**src/rtl/food_spawner.sv**
```systemverilog
// Food placement sequencer: samples random words as grid candidates, checks them
// against the occupancy table, and falls back to a wrap-around scan after MAX_TRIES misses.
module food_spawner #(
  parameter int GRID_W    = 32,
  parameter int GRID_H    = 24,
  parameter int MAX_TRIES = 8,
  localparam int X_BITS   = $clog2(GRID_W),
  localparam int Y_BITS   = $clog2(GRID_H)
) (
  input  logic              clock,
  input  logic              reset_n,
  input  logic              spawn_req,
  input  logic [31:0]       random_number,
  output logic              query_valid,
  output logic [X_BITS-1:0] query_x,
  output logic [Y_BITS-1:0] query_y,
  input  logic              query_occupied,
  output logic [X_BITS-1:0] food_x,
  output logic [Y_BITS-1:0] food_y,
  output logic              food_valid,
  output logic              busy,
  output logic              done,
  output logic              fail
);

  localparam int CELLS  = GRID_W * GRID_H;
  localparam int T_BITS = $clog2(MAX_TRIES + 1);
  localparam int S_BITS = $clog2(CELLS + 1);
  localparam logic [X_BITS:0] GRID_W_L = (X_BITS + 1)'(GRID_W);
  localparam logic [Y_BITS:0] GRID_H_L = (Y_BITS + 1)'(GRID_H);

  typedef enum logic [3:0] {
    S_IDLE, S_SAMPLE, S_CHECK, S_CHECK_WAIT, S_SCAN_INIT,
    S_SCAN_Q, S_SCAN_C, S_DONE, S_FAIL
  } state_t;

  state_t state, state_d;
  logic [T_BITS-1:0] tries, tries_d, tries_inc;
  logic [S_BITS-1:0] scan_cnt, scan_cnt_d, scan_inc;
  logic              have_cand, have_cand_d;
  logic [X_BITS-1:0] cand_x, cand_x_d, query_x_d, food_x_d, cx;
  logic [Y_BITS-1:0] cand_y, cand_y_d, query_y_d, food_y_d, cy;
  logic              query_valid_d, food_valid_d, busy_d, done_d, fail_d;
  logic              in_range, tries_hit, scan_full;
  logic [X_BITS+Y_BITS-1:0] cand_next, query_next;
  logic              unused_rand_bits;

  // Row-major successor with wrap; packed as {y, x}.
  function automatic logic [X_BITS+Y_BITS-1:0] next_cell(input logic [X_BITS-1:0] x,
                                                         input logic [Y_BITS-1:0] y);
    logic [X_BITS-1:0] nx;
    logic [Y_BITS-1:0] ny;
    if (x == X_BITS'(GRID_W - 1)) begin
      nx = '0;
      ny = (y == Y_BITS'(GRID_H - 1)) ? '0 : y + 1'b1;
    end else begin
      nx = x + 1'b1;
      ny = y;
    end
    return {ny, nx};
  endfunction

  assign cx               = random_number[X_BITS-1:0];
  assign cy               = random_number[16 +: Y_BITS];
  assign unused_rand_bits = ^random_number;
  assign in_range         = ({1'b0, cx} < GRID_W_L) && ({1'b0, cy} < GRID_H_L);
  assign tries_inc        = tries + 1'b1;
  assign tries_hit        = (tries_inc == T_BITS'(MAX_TRIES));
  assign scan_inc         = scan_cnt + 1'b1;
  assign scan_full        = (scan_inc == S_BITS'(CELLS));
  assign cand_next        = next_cell(cand_x, cand_y);
  assign query_next       = next_cell(query_x, query_y);

  always_comb begin
    state_d       = state;
    tries_d       = tries;
    scan_cnt_d    = scan_cnt;
    have_cand_d   = have_cand;
    cand_x_d      = cand_x;
    cand_y_d      = cand_y;
    query_valid_d = 1'b0;
    query_x_d     = query_x;
    query_y_d     = query_y;
    food_x_d      = food_x;
    food_y_d      = food_y;
    food_valid_d  = food_valid;
    busy_d        = busy;
    done_d        = 1'b0;
    fail_d        = 1'b0;
    unique case (state)
      S_IDLE: begin
        // busy drops only after the done/fail pulse cycle has been seen.
        busy_d = 1'b0;
        if (spawn_req) begin
          busy_d       = 1'b1;
          food_valid_d = 1'b0;
          tries_d      = '0;
          have_cand_d  = 1'b0;
          state_d      = S_SAMPLE;
        end
      end
      S_SAMPLE: begin
        if (in_range) begin
          query_x_d     = cx;
          query_y_d     = cy;
          query_valid_d = 1'b1;
          cand_x_d      = cx;
          cand_y_d      = cy;
          have_cand_d   = 1'b1;
          state_d       = S_CHECK;
        end else begin
          tries_d = tries_inc;
          state_d = tries_hit ? S_SCAN_INIT : S_SAMPLE;
        end
      end
      S_CHECK: state_d = S_CHECK_WAIT;
      S_CHECK_WAIT: begin
        if (!query_occupied) begin
          food_x_d = cand_x;
          food_y_d = cand_y;
          state_d  = S_DONE;
        end else begin
          tries_d = tries_inc;
          state_d = tries_hit ? S_SCAN_INIT : S_SAMPLE;
        end
      end
      S_SCAN_INIT: begin
        // The lookup is launched here so query_valid is high for the SCAN_Q cycle.
        {query_y_d, query_x_d} = have_cand ? cand_next : '0;
        query_valid_d          = 1'b1;
        scan_cnt_d             = '0;
        state_d                = S_SCAN_Q;
      end
      S_SCAN_Q: state_d = S_SCAN_C;
      S_SCAN_C: begin
        if (!query_occupied) begin
          food_x_d = query_x;
          food_y_d = query_y;
          state_d  = S_DONE;
        end else begin
          scan_cnt_d = scan_inc;
          if (scan_full) begin
            state_d = S_FAIL;
          end else begin
            {query_y_d, query_x_d} = query_next;
            query_valid_d          = 1'b1;
            state_d                = S_SCAN_Q;
          end
        end
      end
      S_DONE: begin
        food_valid_d = 1'b1;
        done_d       = 1'b1;
        state_d      = S_IDLE;
      end
      S_FAIL: begin
        fail_d  = 1'b1;
        state_d = S_IDLE;
      end
      default: state_d = S_IDLE;
    endcase
  end

  always_ff @(posedge clock or negedge reset_n) begin
    if (!reset_n) begin
      state       <= S_IDLE;
      tries       <= '0;
      scan_cnt    <= '0;
      have_cand   <= 1'b0;
      cand_x      <= '0;
      cand_y      <= '0;
      query_valid <= 1'b0;
      query_x     <= '0;
      query_y     <= '0;
      food_x      <= '0;
      food_y      <= '0;
      food_valid  <= 1'b0;
      busy        <= 1'b0;
      done        <= 1'b0;
      fail        <= 1'b0;
    end else begin
      state       <= state_d;
      tries       <= tries_d;
      scan_cnt    <= scan_cnt_d;
      have_cand   <= have_cand_d;
      cand_x      <= cand_x_d;
      cand_y      <= cand_y_d;
      query_valid <= query_valid_d;
      query_x     <= query_x_d;
      query_y     <= query_y_d;
      food_x      <= food_x_d;
      food_y      <= food_y_d;
      food_valid  <= food_valid_d;
      busy        <= busy_d;
      done        <= done_d;
      fail        <= fail_d;
    end
  end

endmodule

```
**config.mk**
```make
export PLATFORM = asap7
export DESIGN_NAME = food_spawner
export DESIGN_NICKNAME = d
export VERILOG_FILES = /design/src/rtl/food_spawner.sv
export SDC_FILE = /design/constraint.sdc
export NUM_CORES = 1
export LEC_CHECK = 0
export BUFFER_PORTS_ARGS = -buffer_cell BUFx2_ASAP7_75t_R
export CELL_PAD_IN_SITES_DETAIL_PLACEMENT = 0
export CELL_PAD_IN_SITES_GLOBAL_PLACEMENT = 2
export CORE_MARGIN = 1.5
export CORE_UTILIZATION = 35
export CORNER = TC
export CTS_CLUSTER_SIZE = 14
export DETAILED_ROUTE_END_ITERATION = 7
export GPL_ROUTABILITY_DRIVEN = 0
export PLACE_DENSITY_LB_ADDON = 0.1
export SETUP_SLACK_MARGIN = 40.0
export SLEW_MARGIN = 10
export SYNTH_ARGS = -nofsm -noshare
export SYNTH_HDL_FRONTEND = slang
export SYNTH_SLANG_ARGS = --single-unit
```
**constraint.sdc**
```tcl
# times in ps, capacitances in fF
create_clock -name clock -period 415 [get_ports clock]
set_input_delay 41.5 -clock clock [delete_from_list [all_inputs] [get_ports clock]]
set_output_delay 41.5 -clock clock [all_outputs]
set_load 10 [all_outputs]
```
Word-level counts from Yosys, hierarchy flattened
Index checks and enable logic that the tools add are counted.
{"block": "totals", "register_bits": 54, "in_bits": 36, "out_inout_bits": 25, "wordCells": 105}
{"block": "classes", "add_sub_neg": 6, "n_lt_le_gt_ge": 1, "n_eq_ne": 23, "mux": 45, "reduce_logical": 15}
{"cell": "two-way mux 5 bit", "count": 16}
{"cell": "one-hot mux 5 bit (3 select lines)", "count": 2}
{"cell": "one-hot mux 4 bit (7 select lines)", "count": 1}
{"cell": "two-way mux 4 bit", "count": 6}
{"cell": "adder 5 x 1 -> 5 bit, second input constant", "count": 4}
{"cell": "== test 5 bit, second input constant", "count": 4}
{"cell": "two-way mux 10 bit", "count": 2}
{"cell": "one-hot mux 10 bit (2 select lines)", "count": 1}
{"cell": "one-hot mux 5 bit (2 select lines)", "count": 2}
{"cell": "!= test 2 bit, second input constant", "count": 9}
{"cell": "== test 4 x 3 -> 1 bit, second input constant", "count": 4}
{"cell": "one-hot mux 4 bit (3 select lines)", "count": 1}
{"cell": "adder 10 x 1 -> 10 bit, second input constant", "count": 1}
{"cell": "== test 10 bit, second input constant", "count": 1}
{"cell": "two-way mux 3 bit", "count": 3}
{"cell": "== test 4 x 2 -> 1 bit, second input constant", "count": 2}
{"cell": "== test 4 bit, second input constant", "count": 2}
{"cell": "two-way mux 1 bit", "count": 8}
{"cell": "AND reduction 4 bit", "count": 2}
{"cell": "nonzero test 2 bit", "count": 4}
{"cell": "AND reduction 2 bit", "count": 3}
{"cell": "AND reduction 3 bit", "count": 2}
{"cell": "nonzero test 3 bit", "count": 2}
{"cell": "less-than comparator 5 bit, second input constant", "count": 1}
{"cell": "other kinds (6)", "count": 7}

Longest topological paths before layout
Gate-level depths: netlist (run 1).
{"block": "depth", "ltp_word": 6, "ltp_mapped": 8, "mapped_depth_nobuf": 7}

Worst setup path after synthesis (run 1)
Ideal clock, no wire load.
{"block": "synth_timing", "path_type": "reg2reg", "start": "reg cand_x[2]", "end": "reg query_y[4]", "setup_ps": 18.9, "t_arrival_ps": 283.8, "required_ps": 396.1, "setup_slack_ps": 112.3, "stages_incl_launch_ff": 7, "n_path_buf": 0, "synth_period_minus_slack_ps": 302.7, "path_cell_list": "DFFASRHQNx1 -> OR5x2 -> OR4x1 -> OR3x1 -> NAND2x1 -> AO222x2 -> OA21x2"}
{"block": "synth_between", "elab_chain_cells": 4}
{"element": "start, declared", "line_no": "41", "text": "logic [X_BITS-1:0] cand_x, cand_x_d, query_x_d, food_x_d, cx;"}
{"element": "start signal, assigned", "line_no": "186", "text": "cand_x <= cand_x_d;"}
{"element": "== test 5 bit", "line_no": "53", "text": "if (x == X_BITS'(GRID_W - 1)) begin"}
{"element": "two-way mux 5 bit", "line_no": "53"}
{"element": "two-way mux 10 bit", "line_no": "129", "text": "{query_y_d, query_x_d} = have_cand ? cand_next : '0;"}
{"element": "one-hot mux 5 bit (3 select lines)", "line_no": "90", "text": "unique case (state)"}
{"element": "end signal, assigned", "line_no": "190", "text": "query_y <= query_y_d;"}
{"element": "end, declared", "line_no": "16", "text": "output logic [Y_BITS-1:0] query_y,"}
Every way passes these cells.
A chain may end at the register's enable or synchronous reset.

Final worst setup path (run 1)
{"block": "layout_timing", "start": "reg state[1]", "end": "reg query_y[4]"}
{"block": "layout_between", "elab_chain_cells": 3}
{"element": "start, declared", "line_no": "37", "text": "state_t state, state_d;"}
{"element": "start signal, assigned", "line_no": "182", "text": "state <= state_d;"}
{"element": "== test 4 x 3 -> 1 bit or == test 4 x 1 -> 1 bit (tied branches)", "line_no": "90"}
{"element": "!= test 2 bit (no line) or nonzero test 3 bit (tied branches)"}
{"element": "AND reduction 5 bit (no line)"}
Parallel ways exist; a longest one is shown, timed or not.

==> impl_summary.md, run 1 <==
Worst hold path
The hold path startpoint is random_number[20]. The sink of the worst hold path is cand_y[3]$_DFFE_PN0P_. The worst hold path belongs to the class in2reg.

The worst hold path was traced through 3 stages.

Yosys
The dominant synthesized flop cell is DFFASRHQNx1_ASAP7_75t_R. The post-synthesis xor/xnor area fraction is 0.03778. The number of warnings printed during yosys synthesis is 1. Counting instances in the post-synthesis netlist gives the leading cell types as DFFASRHQNx1_ASAP7_75t_R, INVx1_ASAP7_75t_R, OA21x2_ASAP7_75t_R. The area of the mapped netlist is 46.70 sq um. For this run, the register share of the synthesized area comes to 0.4383. In the synthesized netlist the async set-or-reset flop fraction comes to 1.000.

By instance count, the leading cell after synthesis is DFFASRHQNx1_ASAP7_75t_R. Of the total synthesized cell area, the portion taken by AND, OR, NAND and NOR gates is 0.2420. Summed over all instances, the cell type with the most area after synthesis is DFFASRHQNx1_ASAP7_75t_R.

Of the post-synthesis cell area, the dominant cell type holds 0.4383. The number of distinct library cells after synthesis is 34. After synthesis, the largest family of logic cells by area is simple AND/OR/NAND/NOR gates. The flip-flop and latch count after synthesis is 54. By area the synthesized netlist is led by DFFASRHQNx1_ASAP7_75t_R, OA21x2_ASAP7_75t_R, NAND2x1_ASAP7_75t_R, AO21x1_ASAP7_75t_R, INVx1_ASAP7_75t_R.

Averaged over all synthesized cells, the footprint is 0.1365 sq um. After technology mapping, the gate count stands at 342. The complex-gate fraction of the synthesized area was 0.2095. Of the total synthesized cell area, the portion taken by full adders, half adders and majority gates is 0.002810.

Global route
The number of global-route vias before repair is 3146. After global routing the overflow that remains totals 0. The first global-routing pass estimated 1546 um of wire. The largest net degree at the start of global routing is 55. The global router's overall resource usage is 0.05718.

Cells and area
The number of standard cells in the layout, taps in and fillers out is 525. Relative to the synthesized area, the layout overhead comes to 18.39%. The filler cells instantiated in the layout total 721.

At the end of the flow the core is filled with cells to 0.4239. Summing all flip-flop and latch instances after layout gives 20.47 sq um. The number of antenna diodes in the final layout is 0.

The proportion of layout cells with a drive suffix above 1 is 0.3288. The final net count is 476. The footprint of the multi-input gates is 22.98 sq um.

Clocking
The count of cells resized by post-cts repair is 0. The clock passes through at most 2 buffers. The later pin in the worst-skew pair is clocked with a latency of 60 ps. The number of setup buffers added after CTS is 0. TritonCTS created 5 clock buffers. The clock-pin slew on the worst setup and hold paths is 28 ps. The root buffer cell is BUFx4_ASAP7_75t_R. CTS saw 54 sinks.

The CTS tree is done. The maximum level of the CTS H-tree is 2.

Outcome
The flow ran to the end, and the final reports show no timing, DRC or antenna violations.

STA
After routing, the total negative slack on setup checks comes to 0 ps. Between clock sinks in the finished design, the worst skew comes to 3.751 ps. The worst slew margin relative to its limit is 0.2369. Setup repair after global routing left no endpoint under its margin. The hold violation total from the final report came to 0.

Dividing the final minimum period by the clock period gives 0.8094. The maximum clock rate is 2.977 GHz. The least setup slack across all paths after layout is 79.11 ps. The worst-margin pin slew is 244.2 ps. Hold timing on the final database bottoms out at a slack of 9.290 ps. The max-slew violation count is 0. The number of setup violations in the final report is 0.

The minimum clock period after layout is 335.9 ps.

Floorplanning
The die outline area is 211.7 sq um. In this run the count of I/O pins placed on the die edge is 61. The region available for standard cell placement spans 130.4 sq um.

Row generation in the floorplan step produced 42 rows. The initial core utilization is 0.3580. The vertical die dimension is 14.55 um.

The x dimension of the die is 14.55 um.

Critical path
The worst setup path is of the reg2reg kind. The worst setup path is captured at a register. The highest fanout seen on the critical path is 10.

The sum of buffers and inverters on the critical path is 1. The worst path arrival time is 380 ps. Traced cell by cell, the critical path runs through BUFx3 > OR5x1 > OR2x2 > AO21x1 > NAND2x1 > OA21x2. The startpoint of the worst register-to-register path is state[1]$_DFFE_PN0P_.

The number of cells on the worst reg-to-reg path is 6. The endpoint identified for the worst register-to-register timing path is query_y[4]$_DFFE_PN0P_. Setup slack on the worst reg-to-reg path comes out at 79 ps. The startpoint kind of the worst setup timing path is a register. The cell with the largest stage delay on the worst path is DFFASRHQNx1_ASAP7_75t_R. The top cell family by delay on the critical path is simple AND/OR/NAND/NOR gates. For this run, the slowest stage of the critical path takes 90 ps. At the worst endpoint, the required time is 459 ps.

Routing
After the first detailed-routing iteration, the DRC count stood at 89. The wire length per cell is 1.823 um. After detailed routing, the number of vias per cell comes to 6.181. The iteration count of the initial detailed-routing pass is 2.

The final antenna-violating net count is 0. Across all layers, the routed design uses 3245 vias. The final routed wirelength across all metal layers is 957 um. The remaining routing DRC violations is 0.

Place
The pre-CTS setup slack is 83.21 ps. The half-perimeter wire length after placement is 685.5 um. Counting tap cells, the placed design contains a total of 509 instances. Port buffering added 38 buffers.

Flow run
The tool flagged a number of max-cap violations equal to 0.

Pwr
The cell leakage power is 0.03639 uW. The ratio of total power to cell area is 17600 nW/um^2. The worst-case vdd ir drop is 0.004282 V.
[how the worst max path moves through the flow]
stage                              to                   from  slack [ps]  cells past startpoint
2_1_floorplan  query_y[4]$_DFFE_PN0P_  cand_x[2]$_DFFE_PN0P_         112                      6
3_3_place_gp   query_x[1]$_DFFE_PN0P_   state[3]$_DFFE_PN0P_          83                      6
3_5_place_dp   query_y[4]$_DFFE_PN0P_   state[1]$_DFFE_PN0P_          83                      6
4_1_cts        query_x[1]$_DFFE_PN0P_   state[3]$_DFFE_PN0P_          78                      6
5_1_grt        query_x[1]$_DFFE_PN0P_   state[3]$_DFFE_PN0P_          61                      6
6_report       query_y[4]$_DFFE_PN0P_   state[1]$_DFFE_PN0P_          79                      6
[power by group]
part,switching [uW],total (uW),internal [uW]
Sequential,75.0,311,236
Combinational,321,568,248
Clock,47.6,93.7,46.1
[cells in the final DEF (no fill, tap or decap)]
master	instances
BUFx6f_ASAP7_75t_R	1
AND4x1_ASAP7_75t_R	3
BUFx3_ASAP7_75t_R	6
INVx3_ASAP7_75t_R	1
TIEHIx1_ASAP7_75t_R	54
INVx2_ASAP7_75t_R	1
OAI22x1_ASAP7_75t_R	1
NOR2x1_ASAP7_75t_R	17
NAND2x1_ASAP7_75t_R	33
AO33x2_ASAP7_75t_R	1
OR3x1_ASAP7_75t_R	21
MAJx2_ASAP7_75t_R	1
DFFASRHQNx1_ASAP7_75t_R	54
XNOR2x2_ASAP7_75t_R	3
AO222x2_ASAP7_75t_R	3
OA211x2_ASAP7_75t_R	3
NOR3x1_ASAP7_75t_R	3
BUFx4_ASAP7_75t_R	5
AO32x1_ASAP7_75t_R	3
OR5x1_ASAP7_75t_R	1
AND3x1_ASAP7_75t_R	12
AND2x2_ASAP7_75t_R	19
BUFx8_ASAP7_75t_R	3
AOI21x1_ASAP7_75t_R	3
AO21x1_ASAP7_75t_R	29
BUFx2_ASAP7_75t_R	46
OR2x2_ASAP7_75t_R	8
OA21x2_ASAP7_75t_R	35
OR4x1_ASAP7_75t_R	4
AND5x1_ASAP7_75t_R	2
OAI21x1_ASAP7_75t_R	9
AOI211x1_ASAP7_75t_R	1
OR5x2_ASAP7_75t_R	1
XOR2x2_ASAP7_75t_R	8
AO221x1_ASAP7_75t_R	4
INVx1_ASAP7_75t_R	42
[cell type report]
| class | count | share of cell area |
|---|---|---|
| timing repair buffer | 53 | 0.07278 |
| inverter | 44 | 0.03560 |
| sequential | 54 | 0.3703 |
| multi-input combinational | 228 | 0.4156 |
| tap | 84 | 0.04430 |
| tie | 54 | 0.04272 |
| clock buffer | 8 | 0.01872 |
[flip-flops by register name, summed over array words and instances (netlist names), 4 cells and up]
signal / flops
tries: 4
scan_cnt: 10
food_y: 5
query_x: 5
query_y: 5
state: 4
cand_y: 5
cand_x: 5
food_x: 5
[per-layer routing]
metal | track usage | up-vias | routed length (um)
M7 | 0 | - | 0
M6 | 0 | 0 | 0
M5 | 0.01746 | 0 | 31
M4 | 0.01720 | 32 | 44
M3 | 0.1156 | 117 | 475
M2 | 0.1278 | 1803 | 405
M1 | - | 1293 | -
[worst min-delay path, cell delays in order]
cell	delay [ps]
BUFx2_ASAP7_75t_R	20
OAI21x1_ASAP7_75t_R	10
OA21x2_ASAP7_75t_R	16
[kinds of logic after synthesis]
kind of cell               count (synthesis)
and+or+nand+nor                          124
AOI/OAI and AO/OA                         92
buffers and inverters                     59
DFF                                       54
xor gates and xnor gates                  11
adders and majority gates                  1
other                                      1
[metrics by stage]
| stage | power, uW | cell area [sq um] |
|---|---|---|
| finish | 973.2 | 55.29 |
| global route | 1016 | 55.29 |
| CTS | 983.4 | 55.14 |
| detailed placement | 887.6 | 53.67 |
| global placement | 885.1 | 53.67 |
| floorplan | 806.9 | 49.02 |
[timing repair]
action / 4_1_cts / 5_1_grt
endpoints found under the setup margin: 0 / 0
hold endpoints to repair: 6 / 2
hold buffers: 6 / 2
Power figures use the tool's default switching activity.
==> run 2: changes to the inputs <==
clock period = 340 ps   (was 415 ps; I/O delays follow)
==> impl_summary.md, run 2 (same netlist as run 1, synthesis figures left out) <==
Critical path
The number of cells on the worst reg-to-reg path is 6 (unchanged). The sort of element at the end of the critical path is a register. The highest fanout seen on the critical path was 4 (-6). The worst path arrival time is 343 ps (-37 ps).

The critical path is of the reg2reg type. The worst endpoint required time came to 384 ps (-75 ps). The worst setup path is launched from a register.

Place
The number of instances in the placed design came to 520 (+2.2%). The half-perimeter wire length after placement is 691.4 um (+0.86%). The instance area after placement is 54.63 sq um (+1.8%).

The number of I/O port buffers is 38 (unchanged).

Routing
The via count normalized by instance count was 6.288 (+1.7%). The final antenna-violating net count is 0 (unchanged). The total number of vias came to 3446 (+6.2%). The number of DRC violations after detailed-routing iteration 0 is 89 (unchanged). The wire length per cell is 1.772 um (-2.8%).

The iteration count of the initial detailed-routing pass was 2 (unchanged). The final routed wirelength across all metal layers is 971 um (+1.5%). The remaining routing DRC violations is 0 (unchanged).

Clocking
The clock-pin slew on the worst setup and hold paths is 30 ps (+2 ps). The number of sinks handled by clock tree synthesis came to 54 (unchanged). The maximum level of the CTS H-tree came to 2 (unchanged). The root buffer cell is BUFx4_ASAP7_75t_R. The CTS buffer count is 5 (unchanged).

The CTS tree is done. The deepest clock path buffer count came to 2 (unchanged). The clock latency on the worst-skew pair was 61 ps (about the same).

Cells and area
The post-route cell area was 57.23 sq um (+3.5%). The antenna diode count is 0 (unchanged). The number of inserted filler cells in the final layout came to 722 (+0.14%). More flip-flops sit in one register than any other, and that register is scan_cnt. The number of standard cells in the layout, taps in and fillers out is 548 (+4.4%). The proportion of layout cells with a drive suffix above 1 is 0.3642 (+0.03543). The flip-flop count of the largest register after layout is 10 (unchanged). The final net count came to 500 (+5.0%).

The synthesis-to-finish area growth is 22.54%. In the layout the commonest cells are DFFASRHQNx1_ASAP7_75t_R, TIEHIx1_ASAP7_75t_R, BUFx2_ASAP7_75t_R.

Pwr
The cell leakage power is 0.03951 uW (+8.6%). The ratio of total power to cell area came to 21250 nW/um^2 (+21%). The worst-case vdd ir drop is 0.004802 V (+12%). The post-route total power is 1216 uW (+25%).

STA
The summed negative setup slack over all endpoints came to 0 ps (unchanged). The largest clock skew in the final design came to 4.370 ps (+0.6188 ps). The minimum clock period after layout came to 299.3 ps (-36.55 ps). The max-slew violation count is 0 (unchanged).

The number of setup violations in the final report was 0 (unchanged). The maximum clock rate is 3.341 GHz (+12%). The share of the cycle needed by the critical path after routing is 0.8804 (+0.07102).

The hold violation total from the final report is 0 (unchanged). Setup repair after global routing could not meet its margin everywhere. The final-layout worst hold slack is 8.651 ps (-0.6388 ps). The worst-margin pin slew was 243.2 ps (-1.042 ps). The worst slew margin relative to its limit came to 0.2401 (+0.003258).

Floorplanning
The x dimension of the die is 14.55 um (unchanged). The die outline area is 211.7 sq um (unchanged). The floorplan row count is 42 (unchanged). The vertical die dimension is 14.55 um (unchanged). The initial core utilization is 0.3580 (unchanged).

The core box area is 130.4 sq um (unchanged). The number of I/O pins was 61 (unchanged).

Global route
The first-pass GRT wire length is 1540 um (-0.39%). The largest net degree at the start of global routing came to 55 (unchanged). The number of global-route vias before repair is 3208 (+2.0%). The global router's overall resource usage came to 0.05692 (-0.0002579). The remaining global-route overflow is 0 (unchanged).

Worst hold path
The class of the tightest hold or removal check is in2reg. The number of stages on the worst hold path came to 3 (unchanged).

Outcome
The flow ran to the end, and the final reports show no timing, DRC or antenna violations.

Flow run
The reported max-cap violation count was 0 (unchanged).
-- run 2: changes by cell type in the layout (fill, tap and decap cells not counted) --
| cell | previous run | this run |
|---|---|---|
| INVx3_ASAP7_75t_R | 1 | 2 |
| BUFx3_ASAP7_75t_R | 6 | 24 |
| NOR2x1_ASAP7_75t_R | 17 | 16 |
| BUFx2_ASAP7_75t_R | 46 | 50 |
| BUFx6f_ASAP7_75t_R | 1 | 3 |
| NOR2x2_ASAP7_75t_R | 0 | 1 |
| BUFx8_ASAP7_75t_R | 3 | 1 |
-- run 2: through the flow --
stage / worst slack, ps / util
after floorplan: 41.17 / -
after global placement: 30.51 / 0.4188
after detailed placement: 27.42 / 0.4188
after CTS: 40.58 / 0.4368
after global routing: 34.83 / 0.4387
final: 40.67 / 0.4387
-- run 2: cell type report --
| class | instances | area (sq um) | share of cell area |
|---|---|---|---|
| multi-input combinational | 228 | 23.04 | 0.4025 |
| sequential | 54 | 20.47 | 0.3577 |
| timing repair buffer | 77 | 6.182 | 0.1080 |
| tap | 84 | 2.449 | 0.04280 |
| tie | 54 | 2.362 | 0.04127 |
| inverter | 44 | 1.968 | 0.03439 |
| clock buffer | 6 | 0.6853 | 0.01197 |
| clock inverter | 1 | 0.07290 | 0.001274 |
-- run 2: report_power, final --
part | total [uW] | internal [uW] | switching (uW) | leakage, uW
registers | 354 | 288 | 66.0 | 0.00933
logic | 764 | 336 | 428 | 0.0293
clock network | 98.1 | 38.0 | 60.1 | 0.000912
total | 1220 | 662 | 554 | 0.0395
-- run 2: per-layer routing --
| metal | routed length [um] | global-route usage | vias up |
|---|---|---|---|
| M1 | - | - | 1340 |
| M2 | 401 | 0.1241 | 1950 |
| M3 | 495 | 0.1193 | 124 |
| M4 | 46 | 0.01701 | 32 |
| M5 | 27 | 0.01532 | 0 |
| M6 | 0 | 0 | 0 |
| M7 | 0 | 0 | - |
-- run 2: what timing repair did --
action,CTS,global route
hold endpoints to repair,10,1
endpoints found under the setup margin,28,1
pin swaps,0,2
setup buffers,7,2
hold buffers,11,1
resized for setup,1,0
-- run 2: final timing paths --
| kind | start | endpoint | slack (ps) |
|---|---|---|---|
| min reg2reg | busy$_DFFE_PN0P_ | busy$_DFFE_PN0P_ | 56 |
| max | cand_x[2]$_DFFE_PN0P_ | query_y[4]$_DFFE_PN0P_ | 41 |
| min | random_number[3] | cand_x[3]$_DFFE_PN0P_ | 9 |
| min in group asynchronous | reset_n | scan_cnt[4]$_DFFE_PN0P_ | 21 |
| max in group asynchronous | reset_n | done$_DFF_PN0_ | 276 |
| max reg2reg | cand_x[2]$_DFFE_PN0P_ | query_y[4]$_DFFE_PN0P_ | 41 |
-- run 2: critical path, cell delays in order, from the launching register on --
cell and delay (ps):
DFFASRHQNx1_ASAP7_75t_R 67, OR5x2_ASAP7_75t_R 65, OR4x1_ASAP7_75t_R 54, OR3x1_ASAP7_75t_R 36, NAND2x1_ASAP7_75t_R 11, AO222x2_ASAP7_75t_R 25
OA21x2_ASAP7_75t_R 21
==> run 3: changes to the inputs <==
CELL_PAD_IN_SITES_DETAIL_PLACEMENT = 1   (was 0)
==> impl_summary.md, run 3 (same netlist as run 1, synthesis figures left out) <==
Outcome
The run finished with clean final reports.

Place
The instance area after placement is 54.63 sq um (unchanged). The number of I/O port buffers came to 38 (unchanged). The pre-CTS setup slack came to 27.78 ps (+0.3658 ps). The half-perimeter wire length after placement is 727.6 um (+5.2%).

Clocking
TritonCTS built the clock tree. The tree is rooted in a BUFx4_ASAP7_75t_R. The maximum level of the CTS H-tree was 2 (unchanged).

The clock latency on the worst-skew pair is 60 ps (about the same). The number of sinks handled by clock tree synthesis is 54 (unchanged). The clock-pin slew on the worst setup and hold paths is 29 ps (-2 ps). The CTS buffer count came to 5 (unchanged). The deepest clock path buffer count is 2 (unchanged).

Floorplanning
The core box area is 130.4 sq um (unchanged). The number of I/O pins is 61 (unchanged). The die outline area is 211.7 sq um (unchanged).

The vertical die dimension is 14.55 um (unchanged). The initial core utilization is 0.3580 (unchanged). The floorplan row count is 42 (unchanged). The x dimension of the die is 14.55 um (unchanged).

Global route
The first-pass GRT wire length is 1641 um (+6.6%). The number of global-route vias before repair came to 3425 (+6.8%). The largest net degree at the start of global routing is 55 (unchanged).

The global router's overall resource usage is 0.05965 (+0.002726). The remaining global-route overflow is 0 (unchanged).

STA
The least setup slack across all paths after layout came to 44.21 ps (+3.546 ps). The hold violation total from the final report is 0 (unchanged). The minimum clock period after layout was 295.8 ps (-3.546 ps). The maximum clock rate was 3.381 GHz (+1.2%). The summed negative setup slack over all endpoints came to 0 ps (unchanged).

The share of the cycle needed by the critical path after routing is 0.8700 (-0.01043). The largest clock skew in the final design is 3.866 ps (-0.5037 ps). The worst-margin pin slew is 247.5 ps (+4.387 ps). The worst slew margin relative to its limit is 0.2264 (-0.01371). The number of setup violations in the final report came to 0 (unchanged). Setup repair after global routing could not meet its margin everywhere. The max-slew violation count came to 0 (unchanged).

Flow run
The reported max-cap violation count is 0 (unchanged).

Routing
The final routed wirelength across all metal layers is 987 um (+1.6%). The iteration count of the initial detailed-routing pass was 3 (+1). The M2 wire length is 416 um (+3.7%). The length of routed M4 wiring was 37 um (-20%).

The wire length per cell is 1.808 um (+2.0%). The final antenna-violating net count came to 0 (unchanged). The M3 layer wire length in the routed design is 505 um (+2.0%). The number of DRC violations after detailed-routing iteration 0 is 58 (-35%).

The total number of vias is 3445 (-0.029%). The via count normalized by instance count is 6.310 (+0.34%). The remaining routing DRC violations is 0 (unchanged).

Pwr
The worst-case vdd ir drop is 0.005181 V (+7.9%). The cell leakage power came to 0.03952 uW (about the same). The ratio of total power to cell area is 21500 nW/um^2 (+1.2%).

Critical path
The largest stage delay on the critical path is 67 ps (about the same). The startpoint kind of the worst setup timing path is a register. The startpoint identified for the worst register-to-register timing path is cand_x[2]$_DFFE_PN0P_. The sum of buffers and inverters on the critical path is 0 (unchanged). The critical path goes through OR5x2 > OR4x1 > OR3x1 > NAND2x1 > AO222x2 > OA21x2.

The cell family contributing the most delay on the critical path is simple AND/OR/NAND/NOR gates. The worst endpoint required time is 383 ps (about the same). The launch point of the critical path is cand_x[2]$_DFFE_PN0P_. The setup path with the least slack is of type reg2reg. The worst path arrival time is 339 ps (-4 ps). The highest fanout seen on the critical path is 4 (unchanged). The sort of element at the end of the critical path is a register.

The cell with the largest stage delay on the worst path is DFFASRHQNx1_ASAP7_75t_R.

Cells and area
The proportion of layout cells with a drive suffix above 1 is 0.3636 (-0.0005878). The number of inserted filler cells in the final layout was 892 (+24%). The antenna diode count is 0 (unchanged). The synthesis-to-finish area growth is 22.60% (about the same). The post-route cell area is 57.26 sq um (about the same). The footprint of the multi-input gates is 23.09 sq um (+0.25%). The combined flip-flop and latch cell area came to 20.47 sq um (unchanged). The register with the most flip-flops in the final layout is scan_cnt.

The flip-flop count of the largest register after layout is 10 (unchanged). Leaving out fill and tap cells, the most frequent cells in the layout are DFFASRHQNx1_ASAP7_75t_R, TIEHIx1_ASAP7_75t_R, BUFx2_ASAP7_75t_R. The final net count is 497 (-0.60%). The final core utilization came to 0.4390 (about the same).

Worst hold path
The min-delay analysis places its worst path in the category in2reg. The hold path startpoint is spawn_req.
## run 3: worst paths after layout
kind | endpoint | cells past startpoint | slack [ps]
worst max-delay path | query_y[4]$_DFFE_PN0P_ | 6 | 44
worst min-delay path | have_cand$_DFFE_PN0P_ | 4 | 4
worst max register to register | query_y[4]$_DFFE_PN0P_ | 6 | 44
worst min register to register | busy$_DFFE_PN0P_ | 1 | 56
max in group asynchronous | food_y[1]$_DFFE_PN0P_ | 1 | 272
min in group asynchronous | scan_cnt[4]$_DFFE_PN0P_ | 1 | 22
## run 3: worst register-to-register path: stages (launching register included)
cell and delay [ps]:
DFFASRHQNx1_ASAP7_75t_R 67, OR5x2_ASAP7_75t_R 63, OR4x1_ASAP7_75t_R 55, OR3x1_ASAP7_75t_R 37, NAND2x1_ASAP7_75t_R 11, AO222x2_ASAP7_75t_R 25, OA21x2_ASAP7_75t_R 21
## run 3: area by class of cell
type	instances	area share
Tap cell	84	0.04278
Timing Repair Buffer	74	0.1039
Clock buffer	8	0.01681
Sequential cell	54	0.3575
Multi-Input combinational cell	228	0.4034
Tie cell	54	0.04125
Inverter	44	0.03438
## run 3: repair_timing
item / CTS / global route
endpoints found under the hold margin: 9 / 0
endpoints found under the setup margin: 32 / 10
setup buffers: 6 / 2
resized for setup: 1 / 1
pin swaps: 0 / 2
hold buffers: 10 / 0
## run 3: stage by stage
stage               std cells  hold slack (ps)  total power, uW
floorplan                 395            12.84            984.8
global placement          520            56.72             1101
detailed placement        520            58.35             1107
CTS                       544            1.356             1237
global route              546            1.367             1284
finish                    546            3.533             1231
## run 3: layer usage
metal	vias to the layer above	global-route usage	share of wire
M1	1335	-	-
M7	-	0	0
M3	90	0.1274	0.51
M6	0	0	0
M5	0	0.01455	0.026
M2	1989	0.1300	0.42
M4	31	0.01626	0.037
## run 3: where the power goes
| part | switching (uW) | total [uW] | internal [uW] |
|---|---|---|---|
| registers | 67.9 | 356 | 288 |
| clock network | 58.7 | 110 | 51.8 |
| logic | 428 | 764 | 336 |
